This run uses the ASAP7 PDK with modified .lib files. The gates' delay, capacitance and power values were changed, so the results differ from those of the original ASAP7. The other PDK files (.lef, .gds, wire RC) are unchanged.

<file path="config.mk">
export PLATFORM = asap7
export DESIGN_NAME = vga_timing_gen
export DESIGN_NICKNAME = d
export VERILOG_FILES = /design/src/rtl/vga_timing_gen_pkg.sv /design/src/rtl/vga_timing_gen_axis_timer.sv /design/src/rtl/vga_timing_gen.sv
export SDC_FILE = /design/constraint.sdc
export NUM_CORES = 1
export LEC_CHECK = 0
export CAP_MARGIN = 20
export CORE_MARGIN = 3
export CORE_UTILIZATION = 65
export CORNER = TC
export CTS_CLUSTER_DIAMETER = 20
export DETAILED_ROUTE_END_ITERATION = 7
export DONT_BUFFER_PORTS = 1
export PLACE_DENSITY_LB_ADDON = 0.2
export SLEW_MARGIN = 20
export SYNTH_ARGS = -nofsm -noshare
export SYNTH_HDL_FRONTEND = slang
export SYNTH_HIERARCHICAL = 1
export SYNTH_MINIMUM_KEEP_SIZE = 0
export SYNTH_SLANG_ARGS = --single-unit
export TC_NLDM_LIB_FILES = /design/modified/asap7sc7p5t_AO_RVT_TT_nldm_211120.lib /design/modified/asap7sc7p5t_INVBUF_RVT_TT_nldm_220122.lib /design/modified/asap7sc7p5t_OA_RVT_TT_nldm_211120.lib /design/modified/asap7sc7p5t_SIMPLE_RVT_TT_nldm_211120.lib /design/modified/asap7sc7p5t_SEQ_RVT_TT_nldm_220123.lib
</file>
<file path="constraint.sdc">
# times in ps, capacitances in fF
create_clock -name clk_i -period 1080 [get_ports clk_i]
set_clock_uncertainty 5 [all_clocks]
set_input_delay 0 -clock clk_i [delete_from_list [all_inputs] [get_ports clk_i]]
set_output_delay 0 -clock clk_i [all_outputs]
set_load 5 [all_outputs]
</file>
<file path="src/rtl/vga_timing_gen_pkg.sv">
// vga_timing_gen_pkg: segment encoding, default 640x480 timing and segment helpers
package vga_timing_gen_pkg;
  typedef enum logic [2:0] {
    SEG_DISP,
    SEG_BORD1,
    SEG_FP,
    SEG_SYNC,
    SEG_BORD2,
    SEG_BP
  } seg_e;
  localparam int DEF_CW      = 10;
  localparam int DEF_H_DISP  = 640;
  localparam int DEF_H_BORD1 = 8;
  localparam int DEF_H_FP    = 8;
  localparam int DEF_H_SYNC  = 96;
  localparam int DEF_H_BORD2 = 40;
  localparam int DEF_H_BP    = 8;
  localparam int DEF_V_DISP  = 480;
  localparam int DEF_V_BORD1 = 8;
  localparam int DEF_V_FP    = 2;
  localparam int DEF_V_SYNC  = 2;
  localparam int DEF_V_BORD2 = 25;
  localparam int DEF_V_BP    = 8;
  // Display or either border: the area framed by BORDER.
  function automatic logic in_area(seg_e s);
    return s == SEG_DISP || s == SEG_BORD1 || s == SEG_BORD2;
  endfunction
endpackage

</file>
<file path="src/rtl/vga_timing_gen_axis_timer.sv">
// vga_timing_gen_axis_timer: one raster axis (counter, segment FSM, sync level)
//   clk_i, rst_ni : clock, synchronous active-low reset
//   step_i        : advance the counter by one
//   count_o       : registered position, 0..TOTAL-1
//   seg_o         : segment the counter enters on the coming edge
//   sync_o        : registered sync level, POL while in the sync segment
//   wrap_o        : counter is at TOTAL-1, the next step wraps to 0
module vga_timing_gen_axis_timer
  import vga_timing_gen_pkg::*;
#(
  parameter int   CW    = 10,
  parameter int   DISP  = 640,
  parameter int   BORD1 = 8,
  parameter int   FP    = 8,
  parameter int   SYNC  = 96,
  parameter int   BORD2 = 40,
  parameter int   BP    = 8,
  parameter logic POL   = 1'b0
) (
  input  logic          clk_i,
  input  logic          rst_ni,
  input  logic          step_i,
  output logic [CW-1:0] count_o,
  output seg_e          seg_o,
  output logic          sync_o,
  output logic          wrap_o
);
  // Last count of each segment; an empty border shares its predecessor's last count.
  localparam logic [CW-1:0] L_DISP = CW'(DISP - 1);
  localparam logic [CW-1:0] L_B1   = CW'(DISP + BORD1 - 1);
  localparam logic [CW-1:0] L_FP   = CW'(DISP + BORD1 + FP - 1);
  localparam logic [CW-1:0] L_SY   = CW'(DISP + BORD1 + FP + SYNC - 1);
  localparam logic [CW-1:0] L_B2   = CW'(DISP + BORD1 + FP + SYNC + BORD2 - 1);
  localparam logic [CW-1:0] L_BP   = CW'(DISP + BORD1 + FP + SYNC + BORD2 + BP - 1);
  logic [CW-1:0] count_q, count_d;
  seg_e          seg_q, seg_d;
  logic          sync_q;
  assign wrap_o  = count_q == L_BP;
  assign count_d = step_i ? (wrap_o ? '0 : count_q + CW'(1)) : count_q;
  always_comb begin
    seg_d = seg_q;
    if (step_i)
      case (seg_q)
        SEG_DISP:  if (count_q == L_DISP) seg_d = (BORD1 > 0) ? SEG_BORD1 : SEG_FP;
        SEG_BORD1: if (count_q == L_B1)   seg_d = SEG_FP;
        SEG_FP:    if (count_q == L_FP)   seg_d = SEG_SYNC;
        SEG_SYNC:  if (count_q == L_SY)   seg_d = (BORD2 > 0) ? SEG_BORD2 : SEG_BP;
        SEG_BORD2: if (count_q == L_B2)   seg_d = SEG_BP;
        SEG_BP:    if (wrap_o)            seg_d = SEG_DISP;
        default:                          seg_d = SEG_BP;
      endcase
  end
  always_ff @(posedge clk_i) begin
    if (!rst_ni) begin
      count_q <= L_BP;
      seg_q   <= SEG_BP;
      sync_q  <= ~POL;
    end else begin
      count_q <= count_d;
      seg_q   <= seg_d;
      sync_q  <= (seg_d == SEG_SYNC) ? POL : ~POL;
    end
  end
  assign count_o = count_q;
  assign seg_o   = seg_d;
  assign sync_o  = sync_q;
endmodule

</file>
<file path="src/rtl/vga_timing_gen.sv">
// vga_timing_gen: VGA raster timing generator (sync, coordinates, enables, strobes)
//   clk_i, rst_ni       : clock, synchronous active-low reset
//   pix_en_i            : pixel tick, raster advances one pixel when 1
//   vga_hs_o, vga_vs_o  : sync outputs, active level HS_POL/VS_POL
//   hcount_o, vcount_o  : current pixel and line
//   de_o, border_o      : display enable, border flag
//   line_start_o        : one-cycle pulse when hcount has just become 0
//   frame_start_o       : one-cycle pulse when (hcount,vcount) has just become (0,0)
module vga_timing_gen
  import vga_timing_gen_pkg::*;
#(
  parameter int   CW      = DEF_CW,
  parameter int   H_DISP  = DEF_H_DISP,
  parameter int   H_BORD1 = DEF_H_BORD1,
  parameter int   H_FP    = DEF_H_FP,
  parameter int   H_SYNC  = DEF_H_SYNC,
  parameter int   H_BORD2 = DEF_H_BORD2,
  parameter int   H_BP    = DEF_H_BP,
  parameter int   V_DISP  = DEF_V_DISP,
  parameter int   V_BORD1 = DEF_V_BORD1,
  parameter int   V_FP    = DEF_V_FP,
  parameter int   V_SYNC  = DEF_V_SYNC,
  parameter int   V_BORD2 = DEF_V_BORD2,
  parameter int   V_BP    = DEF_V_BP,
  parameter logic HS_POL  = 1'b0,
  parameter logic VS_POL  = 1'b0
) (
  input  logic          clk_i,
  input  logic          rst_ni,
  input  logic          pix_en_i,
  output logic          vga_hs_o,
  output logic          vga_vs_o,
  output logic [CW-1:0] hcount_o,
  output logic [CW-1:0] vcount_o,
  output logic          de_o,
  output logic          border_o,
  output logic          line_start_o,
  output logic          frame_start_o
);
  seg_e h_seg, v_seg;
  logic h_wrap, v_wrap, v_step;
  logic de_q, border_q, line_start_q, frame_start_q;
  logic de_d, border_d, line_start_d, frame_start_d;
  assign v_step = pix_en_i & h_wrap;
  vga_timing_gen_axis_timer #(
    .CW(CW), .DISP(H_DISP), .BORD1(H_BORD1), .FP(H_FP),
    .SYNC(H_SYNC), .BORD2(H_BORD2), .BP(H_BP), .POL(HS_POL)
  ) u_h (
    .clk_i(clk_i), .rst_ni(rst_ni), .step_i(pix_en_i),
    .count_o(hcount_o), .seg_o(h_seg), .sync_o(vga_hs_o), .wrap_o(h_wrap)
  );
  vga_timing_gen_axis_timer #(
    .CW(CW), .DISP(V_DISP), .BORD1(V_BORD1), .FP(V_FP),
    .SYNC(V_SYNC), .BORD2(V_BORD2), .BP(V_BP), .POL(VS_POL)
  ) u_v (
    .clk_i(clk_i), .rst_ni(rst_ni), .step_i(v_step),
    .count_o(vcount_o), .seg_o(v_seg), .sync_o(vga_vs_o), .wrap_o(v_wrap)
  );
  // Flags are decoded from the segments being entered so they line up with the counters.
  assign de_d          = h_seg == SEG_DISP && v_seg == SEG_DISP;
  assign border_d      = in_area(h_seg) && in_area(v_seg) && !de_d;
  assign line_start_d  = v_step;
  assign frame_start_d = v_step & v_wrap;
  always_ff @(posedge clk_i) begin
    if (!rst_ni) begin
      de_q          <= 1'b0;
      border_q      <= 1'b0;
      line_start_q  <= 1'b0;
      frame_start_q <= 1'b0;
    end else begin
      de_q          <= de_d;
      border_q      <= border_d;
      line_start_q  <= line_start_d;
      frame_start_q <= frame_start_d;
    end
  end
  assign de_o          = de_q;
  assign border_o      = border_q;
  assign line_start_o  = line_start_q;
  assign frame_start_o = frame_start_q;
endmodule

</file>
<file path="asap7_excerpts/config.mk">
# From asap7/config.mk (excerpt)
# The design's config.mk overrides what is set with ?=.
export DONT_USE_CELLS          = *x1p*_ASAP7* *xp*_ASAP7*
export DONT_USE_CELLS          += SDF* ICG*
export IO_PLACER_H             ?= M4
export IO_PLACER_V             ?= M5
export MIN_ROUTING_LAYER       ?= M2
export MIN_CLK_ROUTING_LAYER   ?= M4
export MAX_ROUTING_LAYER       ?= M7
</file>
<file path="asap7_excerpts/tech.lef">
# From asap7/lef/asap7_tech_1x_201209.lef (excerpt)
LAYER M2
  TYPE ROUTING ;
  DIRECTION HORIZONTAL ;
  WIDTH 0.018 ;
  PITCH 0.045 0.036 ;
END M2
LAYER M3
  TYPE ROUTING ;
  DIRECTION VERTICAL ;
  PITCH 0.036 ;
  WIDTH 0.018 ;
END M3
LAYER M4
  TYPE ROUTING ;
  DIRECTION HORIZONTAL ;
  PITCH 0.048 ;
  WIDTH 0.024 ;
END M4
LAYER M5
  TYPE ROUTING ;
  DIRECTION VERTICAL ;
  PITCH 0.048 ;
  WIDTH 0.024 ;
END M5
LAYER M6
  TYPE ROUTING ;
  DIRECTION HORIZONTAL ;
  PITCH 0.064 ;
  WIDTH 0.032 ;
END M6
LAYER M7
  TYPE ROUTING ;
  DIRECTION VERTICAL ;
  PITCH 0.064 ;
  WIDTH 0.032 ;
  TYPE ROUTING ;
  DIRECTION VERTICAL ;
END M7
# From asap7/lef/asap7sc7p5t_28_R_1x_220121a.lef (excerpt)
SITE asap7sc7p5t
  CLASS CORE ;
  SIZE 0.054 BY 0.270 ;
END asap7sc7p5t
</file>
<file path="asap7_excerpts/setRC.tcl">
# From asap7/setRC.tcl (excerpt)
# Resistance in kohm and capacitance in fF, per um of wire. Final timing uses extracted values instead.
set_layer_rc -layer M2 -resistance 4.62311E-02 -capacitance 1.84542E-01
set_layer_rc -layer M3 -resistance 3.63251E-02 -capacitance 1.53955E-01
set_layer_rc -layer M4 -resistance 2.03083E-02 -capacitance 1.89434E-01
set_layer_rc -layer M5 -resistance 1.93005E-02 -capacitance 1.71593E-01
set_layer_rc -layer M6 -resistance 1.18619E-02 -capacitance 1.76146E-01
set_layer_rc -layer M7 -resistance 1.25311E-02 -capacitance 1.47030E-01
set_wire_rc -signal -resistance 3.23151E-02 -capacitance 1.73323E-01
set_wire_rc -clock -resistance 5.13971E-02 -capacitance 1.44549E-01
</file>
<file path="asap7_excerpts/modified/cells.lib">
/* modified .lib (not the original values) */
/* Excerpt of the modified library that the flow read. It holds, for a selection of cell families,
   the type with the most total area after synthesis (run 1). It also covers part of the worst setup
   path after synthesis (run 1). Delay tables are given for some arcs of that path, cut to the rows
   and columns near its slews and loads. Of an arc's conditions, only those that set its delay on
   the path are kept. The other tables are samples, cut to their first index points. Units and
   nominal conditions, the same in each file, are given once. Other cells, attributes and tables are
   omitted. */
/* /design/modified/asap7sc7p5t_AO_RVT_TT_nldm_211120.lib (modified) */
library (asap7sc7p5t_AO_RVT_TT_nldm_211120) {
  delay_model : table_lookup;
  capacitive_load_unit (1,ff);
  leakage_power_unit : "1pW";
  time_unit : "1ps";
  voltage_unit : "1V";
  input_threshold_pct_fall : 50;
  input_threshold_pct_rise : 50;
  nom_voltage : 0.7;
  output_threshold_pct_fall : 50;
  output_threshold_pct_rise : 50;
  slew_lower_threshold_pct_fall : 10;
  slew_lower_threshold_pct_rise : 10;
  slew_upper_threshold_pct_fall : 90;
  slew_upper_threshold_pct_rise : 90;
  lu_table_template (delay_template_7x7_x1) {
    variable_1 : input_net_transition;
    variable_2 : total_output_net_capacitance;
  }
  cell (AO21x1_ASAP7_75t_R) {
    area : 0.08748;
    leakage_power () {
      value : 150.453;
    }
    pin (Y) {
      direction : output;
      function : "(A1 * A2) + (B)";
      max_capacitance : 46.08;
    }
    pin (A1) {
      direction : input;
      capacitance : 0.722832;
    }
    pin (A2) {
      direction : input;
      capacitance : 0.741026;
    }
    pin (B) {
      direction : input;
      capacitance : 0.741958;
    }
  }
  cell (AOI22x1_ASAP7_75t_R) {
    area : 0.1458;
    pin (Y) {
      direction : output;
      function : "(!A1 * !B1) + (!A1 * !B2) + (!A2 * !B1) + (!A2 * !B2)";
      max_capacitance : 46.08;
      timing () {
        related_pin : "B1";
        timing_sense : negative_unate;
        timing_type : combinational;
        when : "(!A1 * A2 * B2)";
        cell_rise (delay_template_7x7_x1) {
          index_1 ("10, 20, 40");
          index_2 ("0.72, 1.44");
          values ( \
            "17.5963, 21.1768", \
            "20.9316, 24.5995", \
            "26.1798, 30.4224" \
          );
        }
      }
    }
    pin (A1) {
      direction : input;
      capacitance : 1.39263;
    }
    pin (A2) {
      direction : input;
      capacitance : 1.56711;
    }
    pin (B1) {
      direction : input;
      capacitance : 1.27069;
    }
    pin (B2) {
      direction : input;
      capacitance : 1.45776;
    }
  }
}
/* /design/modified/asap7sc7p5t_INVBUF_RVT_TT_nldm_220122.lib (modified) */
library (asap7sc7p5t_INVBUF_RVT_TT_nldm_211120) {
  lu_table_template (delay_template_7x7_x1) {
    variable_1 : input_net_transition;
    variable_2 : total_output_net_capacitance;
  }
  power_lut_template (power_template_7x7_x1) {
    variable_1 : input_transition_time;
    variable_2 : total_output_net_capacitance;
  }
  cell (BUFx4_ASAP7_75t_R) {
    area : 0.10206;
    pin (Y) {
      direction : output;
      function : "A";
      max_capacitance : 184.32;
      timing () {
        related_pin : "A";
        timing_sense : positive_unate;
        timing_type : combinational;
        cell_rise (delay_template_7x7_x1) {
          index_1 ("5, 10, 20");
          index_2 ("5.76, 11.52, 23.04");
          values ( \
            "25.101, 31.0392, 41.9103", \
            "26.7555, 32.6097, 43.4912", \
            "29.8347, 35.7617, 46.6446" \
          );
        }
      }
    }
    pin (A) {
      direction : input;
      capacitance : 0.689601;
    }
  }
  cell (BUFx5_ASAP7_75t_R) {
    area : 0.11664;
    leakage_power () {
      value : 580.143;
    }
    pin (Y) {
      direction : output;
      function : "A";
      max_capacitance : 184.32;
    }
    pin (A) {
      direction : input;
      capacitance : 0.80614;
    }
  }
  cell (INVx1_ASAP7_75t_R) {
    area : 0.04374;
    leakage_power () {
      value : 55.2515;
    }
    pin (Y) {
      direction : output;
      function : "!A";
      max_capacitance : 46.08;
      internal_power () {
        related_pin : "A";
        rise_power (power_template_7x7_x1) {
          index_1 ("5, 10");
          index_2 ("0.72, 1.44");
          values ( \
            "0.16048, 0.164679", \
            "0.153433, 0.157394" \
          );
        }
      }
    }
    pin (A) {
      direction : input;
      capacitance : 0.576533;
    }
  }
  cell (INVx2_ASAP7_75t_R) {
    area : 0.05832;
    pin (Y) {
      direction : output;
      function : "!A";
      max_capacitance : 92.16;
      timing () {
        related_pin : "A";
        timing_sense : negative_unate;
        timing_type : combinational;
        cell_rise (delay_template_7x7_x1) {
          index_1 ("20, 40, 80, 160");
          index_2 ("5.76, 11.52");
          values ( \
            "20.7805, 32.1129", \
            "27.8112, 39.6002", \
            "38.1003, 53.869", \
            "52.263, 74.0819" \
          );
        }
      }
    }
    pin (A) {
      direction : input;
      capacitance : 1.10931;
    }
  }
}
/* /design/modified/asap7sc7p5t_OA_RVT_TT_nldm_211120.lib (modified) */
library (asap7sc7p5t_OA_RVT_TT_nldm_211120) {
  lu_table_template (delay_template_7x7_x1) {
    variable_1 : input_net_transition;
    variable_2 : total_output_net_capacitance;
  }
  cell (OAI21x1_ASAP7_75t_R) {
    area : 0.11664;
    leakage_power () {
      value : 169.503;
    }
    pin (Y) {
      direction : output;
      function : "(!A1 * !A2) + (!B)";
      max_capacitance : 46.08;
      timing () {
        related_pin : "A1";
        timing_sense : negative_unate;
        timing_type : combinational;
        cell_rise (delay_template_7x7_x1) {
          index_1 ("5, 10, 20");
          index_2 ("0.72, 1.44");
          values ( \
            "11.9847, 15.2904", \
            "13.7444, 17.0833", \
            "17.3944, 20.9067" \
          );
        }
      }
    }
    pin (A1) {
      direction : input;
      capacitance : 1.50174;
    }
    pin (A2) {
      direction : input;
      capacitance : 1.28587;
    }
    pin (B) {
      direction : input;
      capacitance : 1.68843;
    }
  }
}
/* /design/modified/asap7sc7p5t_SIMPLE_RVT_TT_nldm_211120.lib (modified) */
library (asap7sc7p5t_SIMPLE_RVT_TT_nldm_211120) {
  lu_table_template (delay_template_7x7_x1) {
    variable_1 : input_net_transition;
    variable_2 : total_output_net_capacitance;
  }
  power_lut_template (power_template_7x7_x1) {
    variable_1 : input_transition_time;
    variable_2 : total_output_net_capacitance;
  }
  cell (AND3x1_ASAP7_75t_R) {
    area : 0.08748;
    leakage_power () {
      value : 175.322;
    }
    pin (Y) {
      direction : output;
      function : "(A * B * C)";
      max_capacitance : 46.08;
      timing () {
        related_pin : "B";
        timing_sense : positive_unate;
        timing_type : combinational;
        cell_rise (delay_template_7x7_x1) {
          index_1 ("20, 40");
          index_2 ("0.72, 1.44, 2.88");
          values ( \
            "32.4251, 36.9979, 44.9234", \
            "37.2146, 41.9441, 49.9904" \
          );
        }
      }
    }
    pin (A) {
      direction : input;
      capacitance : 0.713604;
    }
    pin (B) {
      direction : input;
      capacitance : 0.669148;
    }
    pin (C) {
      direction : input;
      capacitance : 0.668271;
    }
  }
  cell (NAND2x1_ASAP7_75t_R) {
    area : 0.08748;
    leakage_power () {
      value : 102.184;
    }
    pin (Y) {
      direction : output;
      function : "(!A) + (!B)";
      max_capacitance : 46.08;
      timing () {
        related_pin : "A";
        timing_sense : negative_unate;
        timing_type : combinational;
        cell_rise (delay_template_7x7_x1) {
          index_1 ("5, 10");
          index_2 ("0.72, 1.44, 2.88");
          values ( \
            "11.311, 14.542, 20.8439", \
            "13.1808, 16.5179, 22.7987" \
          );
        }
      }
      internal_power () {
        related_pin : "B";
        rise_power (power_template_7x7_x1) {
          index_1 ("5, 10, 20");
          index_2 ("0.72, 1.44, 2.88");
          values ( \
            "0.368401, 0.383055, 0.394925", \
            "0.353907, 0.365389, 0.37867", \
            "0.33957, 0.348306, 0.36154" \
          );
        }
      }
    }
    pin (A) {
      direction : input;
      capacitance : 1.41596;
    }
    pin (B) {
      direction : input;
      capacitance : 1.41617;
    }
  }
  cell (NOR2x1_ASAP7_75t_R) {
    area : 0.08748;
    leakage_power () {
      value : 96.8341;
    }
    pin (Y) {
      direction : output;
      function : "(!A * !B)";
      max_capacitance : 46.08;
      timing () {
        related_pin : "A";
        timing_sense : negative_unate;
        timing_type : combinational;
        cell_rise (delay_template_7x7_x1) {
          index_1 ("5, 10, 20");
          index_2 ("0.72, 1.44");
          values ( \
            "9.02126, 11.7484", \
            "10.4828, 13.2314", \
            "12.8032, 15.8618" \
          );
        }
      }
    }
    pin (A) {
      direction : input;
      capacitance : 0.921251;
    }
    pin (B) {
      direction : input;
      capacitance : 0.935806;
    }
  }
  cell (OR3x1_ASAP7_75t_R) {
    area : 0.08748;
    leakage_power () {
      value : 103.726;
    }
    pin (Y) {
      direction : output;
      function : "(A) + (B) + (C)";
      max_capacitance : 46.08;
      timing () {
        related_pin : "A";
        timing_sense : positive_unate;
        timing_type : combinational;
        cell_rise (delay_template_7x7_x1) {
          index_1 ("5, 10, 20");
          index_2 ("0.72, 1.44, 2.88");
          values ( \
            "12.5064, 15.3831, 20.8499", \
            "14.0816, 16.9528, 22.4282", \
            "16.7841, 19.6623, 25.1437" \
          );
        }
      }
    }
    pin (A) {
      direction : input;
      capacitance : 0.68615;
    }
    pin (B) {
      direction : input;
      capacitance : 0.641552;
    }
    pin (C) {
      direction : input;
      capacitance : 0.641884;
    }
  }
  cell (XNOR2x2_ASAP7_75t_R) {
    area : 0.16038;
    leakage_power () {
      value : 324.056;
    }
    pin (Y) {
      direction : output;
      function : "(A * B) + (!A * !B)";
      max_capacitance : 92.16;
      timing () {
        related_pin : "A";
        timing_sense : positive_unate;
        timing_type : combinational;
        when : "B";
        cell_rise (delay_template_7x7_x1) {
          index_1 ("5, 10, 20");
          index_2 ("1.44, 2.88");
          values ( \
            "18.3222, 21.4143", \
            "19.2882, 22.3799", \
            "21.1692, 24.2507" \
          );
        }
      }
    }
    pin (A) {
      direction : input;
      capacitance : 0.933749;
    }
    pin (B) {
      direction : input;
      capacitance : 0.902734;
    }
  }
}
/* /design/modified/asap7sc7p5t_SEQ_RVT_TT_nldm_220123.lib (modified) */
library (asap7sc7p5t_SEQ_RVT_TT_nldm_220123) {
  lu_table_template (delay_template_7x7) {
    variable_1 : input_net_transition;
    variable_2 : total_output_net_capacitance;
  }
  power_lut_template (passive_power_template_7x1) {
    variable_1 : input_transition_time;
  }
  cell (DFFHQNx1_ASAP7_75t_R) {
    area : 0.2916;
    leakage_power () {
      value : 489.34;
    }
    pin (QN) {
      direction : output;
      function : "IQN";
      max_capacitance : 46.08;
      timing () {
        related_pin : "CLK";
        timing_sense : non_unate;
        timing_type : rising_edge;
        cell_fall (delay_template_7x7) {
          index_1 ("5, 10");
          index_2 ("2.88, 5.76, 11.52");
          values ( \
            "53.0504, 64.2341, 82.8025", \
            "54.6148, 65.7988, 84.3627" \
          );
        }
      }
    }
    pin (CLK) {
      direction : input;
      capacitance : 0.631399;
      internal_power () {
        when : "(!D * !QN)";
        fall_power (passive_power_template_7x1) {
          index_1 ("5, 10");
          values ( \
            "0.619744, 0.616037" \
          );
        }
      }
    }
    pin (D) {
      direction : input;
      capacitance : 0.743233;
    }
    ff (IQN,IQNN) {
      clocked_on : "CLK";
      next_state : "!D";
    }
  }
}
</file>
Results with the modified .lib:
# Yosys cells after proc, flatten, opt, wreduce, memory -nomap -nowiden
# Cells that the tools add are included.
word_totals:
  register_bits: 32
  inputBits: 3
  output_inout_bits: 26
  word_cells: 74
op_classes:
  add_sub_neg: 2
  n_eq_ne: 28
  muxes: 20
  n_bitwise: 2
  reduce_logical: 12
op_table:
  columns: ["operator", "count"]
  rows:
  - ["$eq 10x10->1 const B", 8]
  - ["$mux 3", 14]
  - ["$eq 10x9->1 const B", 4]
  - ["$pmux 3 s6", 2]
  - ["$add 10x1->10 const B", 2]
  - ["$mux 10", 2]
  - ["$eq 3x2->1 const B", 6]
  - ["$eq 3x3->1 const B", 6]
  - ["$eq 3x1->1 const B", 4]
  - ["$logic_not 3->1", 4]
  - ["$logic_or 1x1->1", 4]
  - ["$logic_and 1x1->1", 3]
  - ["$and 1x1->1", 2]
  - ["$mux 1", 2]
  - ["$logic_not 1->1", 1]

# Longest topological paths before layout
# Gate-level depths: netlist (run 1).
depth:
  word_depth: 9
  depth_mapped: 11
  mapped_depth_nobuf: 10

# Hierarchy
# The synthesis (run 1) kept the hierarchy.
by_module_without_submodules:
  columns: ["mod", "instances", "cells_per_inst", "area_each_um2"]
  rows:
  - ["vga_timing_gen_axis_timer at u_v", 1, 105, 12.874]
  - ["vga_timing_gen_axis_timer at u_h", 1, 98, 12.116]
  - ["vga_timing_gen", 1, 18, 2.508]

# Worst setup path after synthesis (run 1)
# OpenSTA, ideal clock, no wires.
synth_timing:
  path_kind: "reg2reg"
  start: "register u_h.count_q[8], in the netlist u_h/count_o[8]"
  end: "register border_q, in the netlist border_o"
  arrival_time_ps: 472.9
  required_time_ps: 1056.0
  setup_slack_ps: 583.1
  stages_incl_launch_ff: 12
  path_buffers: 1
  cell_sequence: "DFFHQNx1 -> INVx2 -> AND4x2 -> AND2x2 -> AND2x2 -> BUFx4 -> AND3x1 -> AO32x1 -> AO32x1 -> INVx1 -> AOI22x1 -> AND4x2"
synth_via:
  word_cells_on_any_way: 30
synth_rtl:
  columns: ["element", "line_no", "text"]
  rows:
  - ["start, declared", "vga_timing_gen_axis_timer.sv:35", "logic [CW-1:0] count_q, count_d;"]
  - ["start signal, assigned", "vga_timing_gen_axis_timer.sv:59", "count_q <= count_d;"]
  - ["$eq 10x10->1 *", "vga_timing_gen_axis_timer.sv:38", "assign wrap_o = count_q == L_BP;"]
  - ["via h_wrap", "vga_timing_gen.sv:41", "logic h_wrap, v_wrap, v_step;"]
  - ["$and 1x1->1 *", "vga_timing_gen.sv:44", "assign v_step = pix_en_i & h_wrap;"]
  - ["via line_start_d", "vga_timing_gen.sv:43", "logic de_d, border_d, line_start_d, frame_start_d;"]
  - ["$mux 3 *", "vga_timing_gen_axis_timer.sv:42", "if (step_i)"]
  - ["via v_seg[0]", "vga_timing_gen.sv:40", "seg_e h_seg, v_seg;"]
  - ["$eq 3x1->1 / $logic_not 3->1 (equally long branches)", "vga_timing_gen_pkg.sv:26, vga_timing_gen.sv:60", null]
  - ["$logic_or 1x1->1 (2 in series)", "vga_timing_gen_pkg.sv:26", "return s == SEG_DISP || s == SEG_BORD1 || s == SEG_BORD2;"]
  - ["$logic_and 1x1->1", "vga_timing_gen.sv:61", "assign border_d = in_area(h_seg) && in_area(v_seg) && !de_d;"]
  - ["$logic_and 1x1->1 *", "vga_timing_gen.sv:61", null]
  - ["end signal, assigned", "vga_timing_gen.sv:72", "border_q <= border_d;"]
  - ["end, declared", "vga_timing_gen.sv:42", "logic de_q, border_q, line_start_q, frame_start_q;"]
# The timed path passes the listed nets; every way through them passes the cells marked *.
# A chain may end at the register's enable or synchronous reset.

# Final worst setup path (run 1)
# Same ends and word-level chain as after synthesis.

# The excerpt's cells in the synthesized netlist (run 1)
synth_cell_usage:
  columns: ["cell_type", "count", "area_um2"]
  rows:
  - ["DFFHQNx1", 32, 9.331]
  - ["NAND2x1", 17, 1.487]
  - ["INVx1", 33, 1.443]
  - ["AND3x1", 14, 1.225]
  - ["AO21x1", 14, 1.225]
  - ["NOR2x1", 13, 1.137]
  - ["OR3x1", 13, 1.137]
  - ["XNOR2x2", 5, 0.802]
  - ["INVx2", 6, 0.350]
  - ["OAI21x1", 3, 0.350]
  - ["AOI22x1", 2, 0.292]
  - ["BUFx5", 2, 0.233]
  - ["BUFx4", 1, 0.102]
  - ["other types (24)", 66, 8.384]
  - ["all cells", 221, 27.498]

# Slew, load and delay along the worst setup path after synthesis (run 1)
# OpenSTA, ideal clock, no wires.
synth_launch:
  path_kind: "reg2reg"
  launch_clk_at_ps: 0.0
synth_arcs:
  columns: ["cell_type", "pins", "edges", "input_transition_ps", "fanout", "output_load_fF", "arc_delay_ps"]
  rows:
  - ["DFFHQNx1", "CLK to QN", "rise to fall", 0.0, 6, 5.78, 62.7]
  - ["INVx2", "A to Y", "fall to rise", 47.9, 4, 7.42, 33.5]
  - ["AND4x2", "B to Y", "rise to rise", 41.8, 5, 4.53, 63.7]
  - ["AND2x2", "B to Y", "rise to rise", 37.8, 2, 1.79, 36.3]
  - ["AND2x2", "B to Y", "rise to rise", 17.3, 2, 1.27, 28.1]
  - ["BUFx4", "A to Y", "rise to rise", 13.7, 10, 8.15, 30.3]
  - ["AND3x1", "B to Y", "rise to rise", 22.6, 2, 1.29, 36.7]
  - ["AO32x1", "A3 to Y", "rise to rise", 21.9, 2, 1.92, 40.3]
  - ["AO32x1", "A1 to Y", "rise to rise", 30.0, 3, 2.68, 48.7]
  - ["INVx1", "A to Y", "rise to fall", 38.7, 3, 2.83, 23.9]
  - ["AOI22x1", "B1 to Y", "fall to rise", 27.2, 1, 0.68, 22.6]
  - ["AND4x2", "D to Y", "rise to rise", 29.3, 1, 0.74, 46.0]
synth_capture:
  arrival_time_ps: 472.9
  required_time_ps: 1056.0
  setup_slack_ps: 583.1

Results with the modified .lib:
==> results_dict.tcl, run 1 <==
set metrics [dict create \
    drive_gt1_share_pct 26.8 \
    fin_crit_sh_pct 48.8 \
    leakagePower_nw 39.7 \
    vias 1926 \
    synth_most_common_cell "INVx1" \
    status "complete, no violations" \
    grt_max_degree 23 \
    drv_slew 0 \
    dieArea_um2 156 \
    cts_buffers 5 \
    ys_seq_elements 32 \
    yosysSeqAreaShare_pct 33.9 \
    cp_cell_sequence "INVx2, AND4x2, AND2x2, AND2x2, AND3x1, AO32x1, AO32x1, INVx1, AOI22x1, AND4x2" \
    area_delta_synth_final_pct 6.89 \
    netlist_area_um2 27.5 \
    drcViolationCount 0 \
    grt_use_total_pct 4.28 \
    synth_top_flop_cell "DFFHQNx1" \
    tightest_slew_ps 109 \
    hold_viol_final 0 \
    cp-end-kind "register" \
    grt_first_pass_wirelength_um 865 \
    finalSetupTns_ps 0 \
    slew_headroom_pct 65.9 \
    core_area_um2 40.2 \
    drtIter0Drc 17 \
    hold_buffers 7 \
    cts_resized 0 \
    critPathSlowestCell "DFFHQNx1" \
    htree_levels 2 \
    routed_via_density 6.95 \
    maxCapViolCount 0 \
    clk_path_buf_depth 2 \
    yosysWarnings 34 \
    avgSynthCellArea_um2 0.124 \
    grt_remaining_overflow 0 \
    path_buf_inv 2 \
    cts_tree "built" \
    ant_nets 0 \
    crit_fanout 11 \
    root_buffer "BUFx2" \
    die_w_um 12.5 \
    yosysTopAreaCellShare_pct 33.9 \
    rsz0062_at_grt "no" \
    critical_path_arrival_ps 558 \
    start_util_pct 68.3 \
    fp.dieH_um 12.5 \
    gp_congestion 0.539 \
    wl_m4_um 82 \
    pin_count 29 \
    yosysTopAreaCell "DFFHQNx1" \
    port-buffer-count 0 \
    ys_top_cells_by_area "DFFHQNx1, NAND2x1, INVx1, AND3x1, AO21x1" \
    drt-m2-wl_um 198 \
    wl_m3_um 256 \
    first_global_vias 1825 \
    power_w 0.000119 \
    netlist_top_cells_count "INVx1, DFFHQNx1, NAND2x1" \
    setup_viol 0 \
    path_clk_slew_ps 33 \
    critical_path_class "register to register" \
    fillCellCount 215 \
    hp-class "input pin to register" \
    syn_nets 224 \
    yosysUniqueCellTypes 37 \
    max_freq_ghz 1.90 \
    synth-async-reset-ratio_pct 0 \
    rows 23 \
    highest_layer "M5" \
    drt-pass1-iter-count 4 \
    dp.final_hpwl_um 429 \
    num_antenna_cells 0 \
    nNetsFinal 234 \
    critical_path_required_ps 1111 \
    wl_um 550 \
    cpPeakStageDelay_ps 74 \
    cts_setup_buffers 0 \
    wl_per_cell_um 1.99 \
    ir_drop_mv 1.31 \
    start_kind "register" \
    cts.sinks 32 \
    crit_family "simple AND/OR/NAND/NOR gates" \
    power_density_nw_per_um2 4030 \
    synthCells 221 \
    clk_latency_ps 51 \
    fin_crit_ps 527 \
]
## power breakdown
group,switching (W),total (W),internal [W]
sequential,0.00000671,0.0000506,0.0000439
clock,0.0000148,0.0000214,0.00000655
combinational,0.0000239,0.0000467,0.0000227
## layout by cell type, fill, tap and decap left out, types with 5 or more instances in the layout
cell       n
AO21x1    14
AND3x1    14
BUFx2     12
AND4x1     6
XNOR2x2    5
NAND2x1   17
OR3x1     13
AND2x2     7
INVx1     33
NOR2x1    13
OR2x2      5
DFFHQNx1  32
INVx2      6
AND4x2     7
## logic make-up after synthesis
kind of cell	Yosys count	share of synthesized area (%)
AOI/OAI and AO/OA	35	14.4
xor gates and xnor gates	6	3.50
and+or+nand+nor	104	39.3
buffers and inverters	44	8.91
DFF	32	33.9
## through the flow
step / hold WS, ps / setup slack (ps) / cell area, um^2 / instances / util, %
floorplan: 1.81 / 583 / 27.5 / 221 / -
global placement: -1.51 / 571 / 28.3 / 263 / 70.4
detailed placement: -1.44 / 561 / 28.3 / 263 / 70.4
CTS: 0.763 / 556 / 29.4 / 277 / 73.0
global route: 1.03 / 539 / 29.4 / 277 / 73.0
finish: 2.63 / 553 / 29.4 / 277 / 73.0
## layout make-up
cell class | count | area [um^2] | area share, %
Clock inverter | 2 | 0.190 | 0.645
Clock buffer | 5 | 0.365 | 1.24
Timing Repair Buffer | 7 | 0.510 | 1.74
Sequential cell | 32 | 9.33 | 31.7
Multi-Input combinational cell | 145 | 15.7 | 53.5
Tap cell | 46 | 1.34 | 4.56
Inverter | 40 | 1.94 | 6.60
## sequential cells by signal, indices dropped and copies added (netlist names), 3 cells and up
name,flops
u_h/seg_q,3
u_v/seg_q,3
u_h/count_o,10
u_v/count_o,10
## layer usage
layer	global-route usage, %	up-vias
M5	0.896	0
M2	8.76	999
M1	-	784
M7	0	-
M6	0	0
M4	2.77	16
M3	8.37	127
## worst min-delay path: cells and delay by family
family	cells	cell delay (ps)
buf+inv	2	37
simple gates	1	35
## path summary, 6_finish.rpt
path / startpoint / endpoint / slack, ps / depth (start not counted)
setup / recovery: u_h/count_o[8] / border_o / 553 / 10
hold / removal: pix_en_i / line_start_o / 3 / 3
setup reg to reg: u_h/count_o[8] / border_o / 553 / 10
hold reg to reg: u_h/count_o[0] / u_h/count_o[0] / 73 / 2
Power figures use the tool's default switching activity.
==> run 2, diff against run 1 <==
- CORE_UTILIZATION: 65 -> 56
- clock period: 1080 -> 475 ps (I/O delays scaled with it)
Results with the modified .lib:
==> results_dict.tcl, run 2 (synthesis results as in run 1) <==
set metrics [dict create \
    core_area_um2 47.0 \
    root_buffer "BUFx2" \
    cts.sinks 32 \
    vias 2062 \
    cpPeakStageDelay_ps 65 \
    r2r_slack_ps 23 \
    finalSetupTns_ps 0 \
    maxCapViolCount 0 \
    hold_viol_final 0 \
    wl_um 575 \
    cts_resized 0 \
    critical_path_class "register to register" \
    slew_headroom_pct 64.6 \
    drt-pass1-iter-count 4 \
    layout_commonest_cell "INVx1" \
    cp-end-kind "register" \
    first_global_vias 1805 \
    power_w 0.000277 \
    cts_buffers 5 \
    num_antenna_cells 0 \
    status "complete, no violations" \
    die_w_um 13.0 \
    drive_gt1_share_pct 29.5 \
    rsz0062_at_grt "no" \
    ant_nets 0 \
    fin_crit_sh_pct 95.1 \
    critical_path_required_ps 508 \
    crit_end "border_o" \
    r2r-end "border_o" \
    grt_remaining_overflow 0 \
    wl_per_cell_um 2.00 \
    grt_use_total_pct 4.05 \
    fin_crit_ps 452 \
    clk_path_buf_depth 2 \
    dieArea_um2 169 \
    cp.depth 10 \
    max_freq_ghz 2.21 \
    setup_slack_ps 23.2 \
    power_density_nw_per_um2 9210 \
    cp_cell_sequence "NOR2x1, AND4x2, AND2x4, AND2x2, AND3x1, AO32x1, AO32x1, INVx2, AOI22x1, AND4x2" \
    tightest_slew_ps 113 \
    clk_latency_ps 51 \
    ir_drop_mv 1.76 \
    dp_slack_ps 28.7 \
    routed_via_density 7.18 \
    drcViolationCount 0 \
    cts_tree "built" \
    start_kind "register" \
    grt_max_degree 23 \
    path_clk_slew_ps 34 \
    htree_levels 2 \
    critical_path_arrival_ps 485 \
    setup_viol 0 \
    final_cell_mix "INVx1, DFFHQNx1, NAND2x1, AO21x1, AND3x1" \
    r2r_cells 10 \
    leakagePower_nw 41.7 \
    crit_family "simple AND/OR/NAND/NOR gates" \
    rows 25 \
    path_buf_inv 1 \
    worstSetupStartpoint "u_h/count_o[9]" \
    area_delta_synth_final_pct 9.49 \
    drtIter0Drc 87 \
    grt_first_pass_wirelength_um 871 \
    dp.final_hpwl_um 447 \
    pin_count 29 \
    fp.dieH_um 13.0 \
    crit_fanout 5 \
    hp-class "input pin to register" \
    worstReg2RegStart "u_h/count_o[9]" \
    start_util_pct 58.5 \
    gp_congestion 0.554 \
    nNetsFinal 239 \
    port-buffer-count 0 \
    drv_slew 0 \
    critPathSlowestCell "DFFHQNx1" \
]
## run 2: cell count changes in the layout (fill, tap and decap cells not counted), sizes merged
cell / before / now
BUF: 12 / 18
## run 2: final cells by class
class | instances | area (um^2)
fill | 226 | 16.9
multi-input combinational | 145 | 15.8
sequential | 32 | 9.35
inverter | 40 | 1.97
tap | 50 | 1.46
timing repair buffer | 12 | 0.948
clock buffer | 6 | 0.437
clock inverter | 2 | 0.175
## run 2: worst min-delay path by stage
stage	slack, ps	end	cells past startpoint	startpoint
3_5_place_dp	-2	u_h/count_o[0]	1	rst_ni
5_1_grt	0.5	line_start_o	3	pix_en_i
6_report	2	line_start_o	3	pix_en_i
2_1_floorplan	2	de_o	1	rst_ni
4_1_cts	1	line_start_o	3	pix_en_i
3_3_place_gp	-2	u_h/seg_q[0]	1	rst_ni
## run 2: metrics by stage
| step | hold WS (ps) | instances | util [%] | instance area (um^2) |
|---|---|---|---|---|
| final | 2.25 | 287 | 64.0 | 30.1 |
| after global placement | -2.02 | 272 | 61.6 | 29.0 |
| after detailed placement | -1.96 | 272 | 61.6 | 29.0 |
| after CTS | 1.06 | 287 | 64.0 | 30.1 |
| after global routing | 0.526 | 287 | 64.0 | 30.1 |
| after floorplan | 1.81 | 221 | - | 27.6 |
## run 2: where the power goes
group / internal (W) / total (W) / leakage, nW / switching, W
Clock: 0.0000168 / 0.0000507 / 0.995 / 0.0000339
Sequential: 0.0000998 / 0.000114 / 15.0 / 0.0000143
Combinational: 0.0000550 / 0.000113 / 25.7 / 0.0000575
## run 2: worst reg2reg max path, delay by kind of cell, from the launching register on
family	cells	stage delay [ps]
AO/OA/AOI/OAI	3	118
buffers and inverters	1	20
flip-flops	1	65
AND/OR/NAND/NOR	6	231
## run 2: per-layer routing
| layer | share of wire [%] | wire length, um | GRT usage (%) |
|---|---|---|---|
| M2 | 36 | 205 | 8.15 |
| M3 | 47 | 271 | 7.79 |
| M4 | 14 | 79 | 2.50 |
| M5 | 3.3 | 19 | 1.28 |
| M6 | 0 | 0 | 0 |
| M7 | 0 | 0 | 0 |
## run 2: repair_timing
| item | CTS | global route |
|---|---|---|
| endpoints found under the hold margin | 32 | 0 |
| hold buffers | 7 | 0 |
| setup buffers | 0 | 0 |
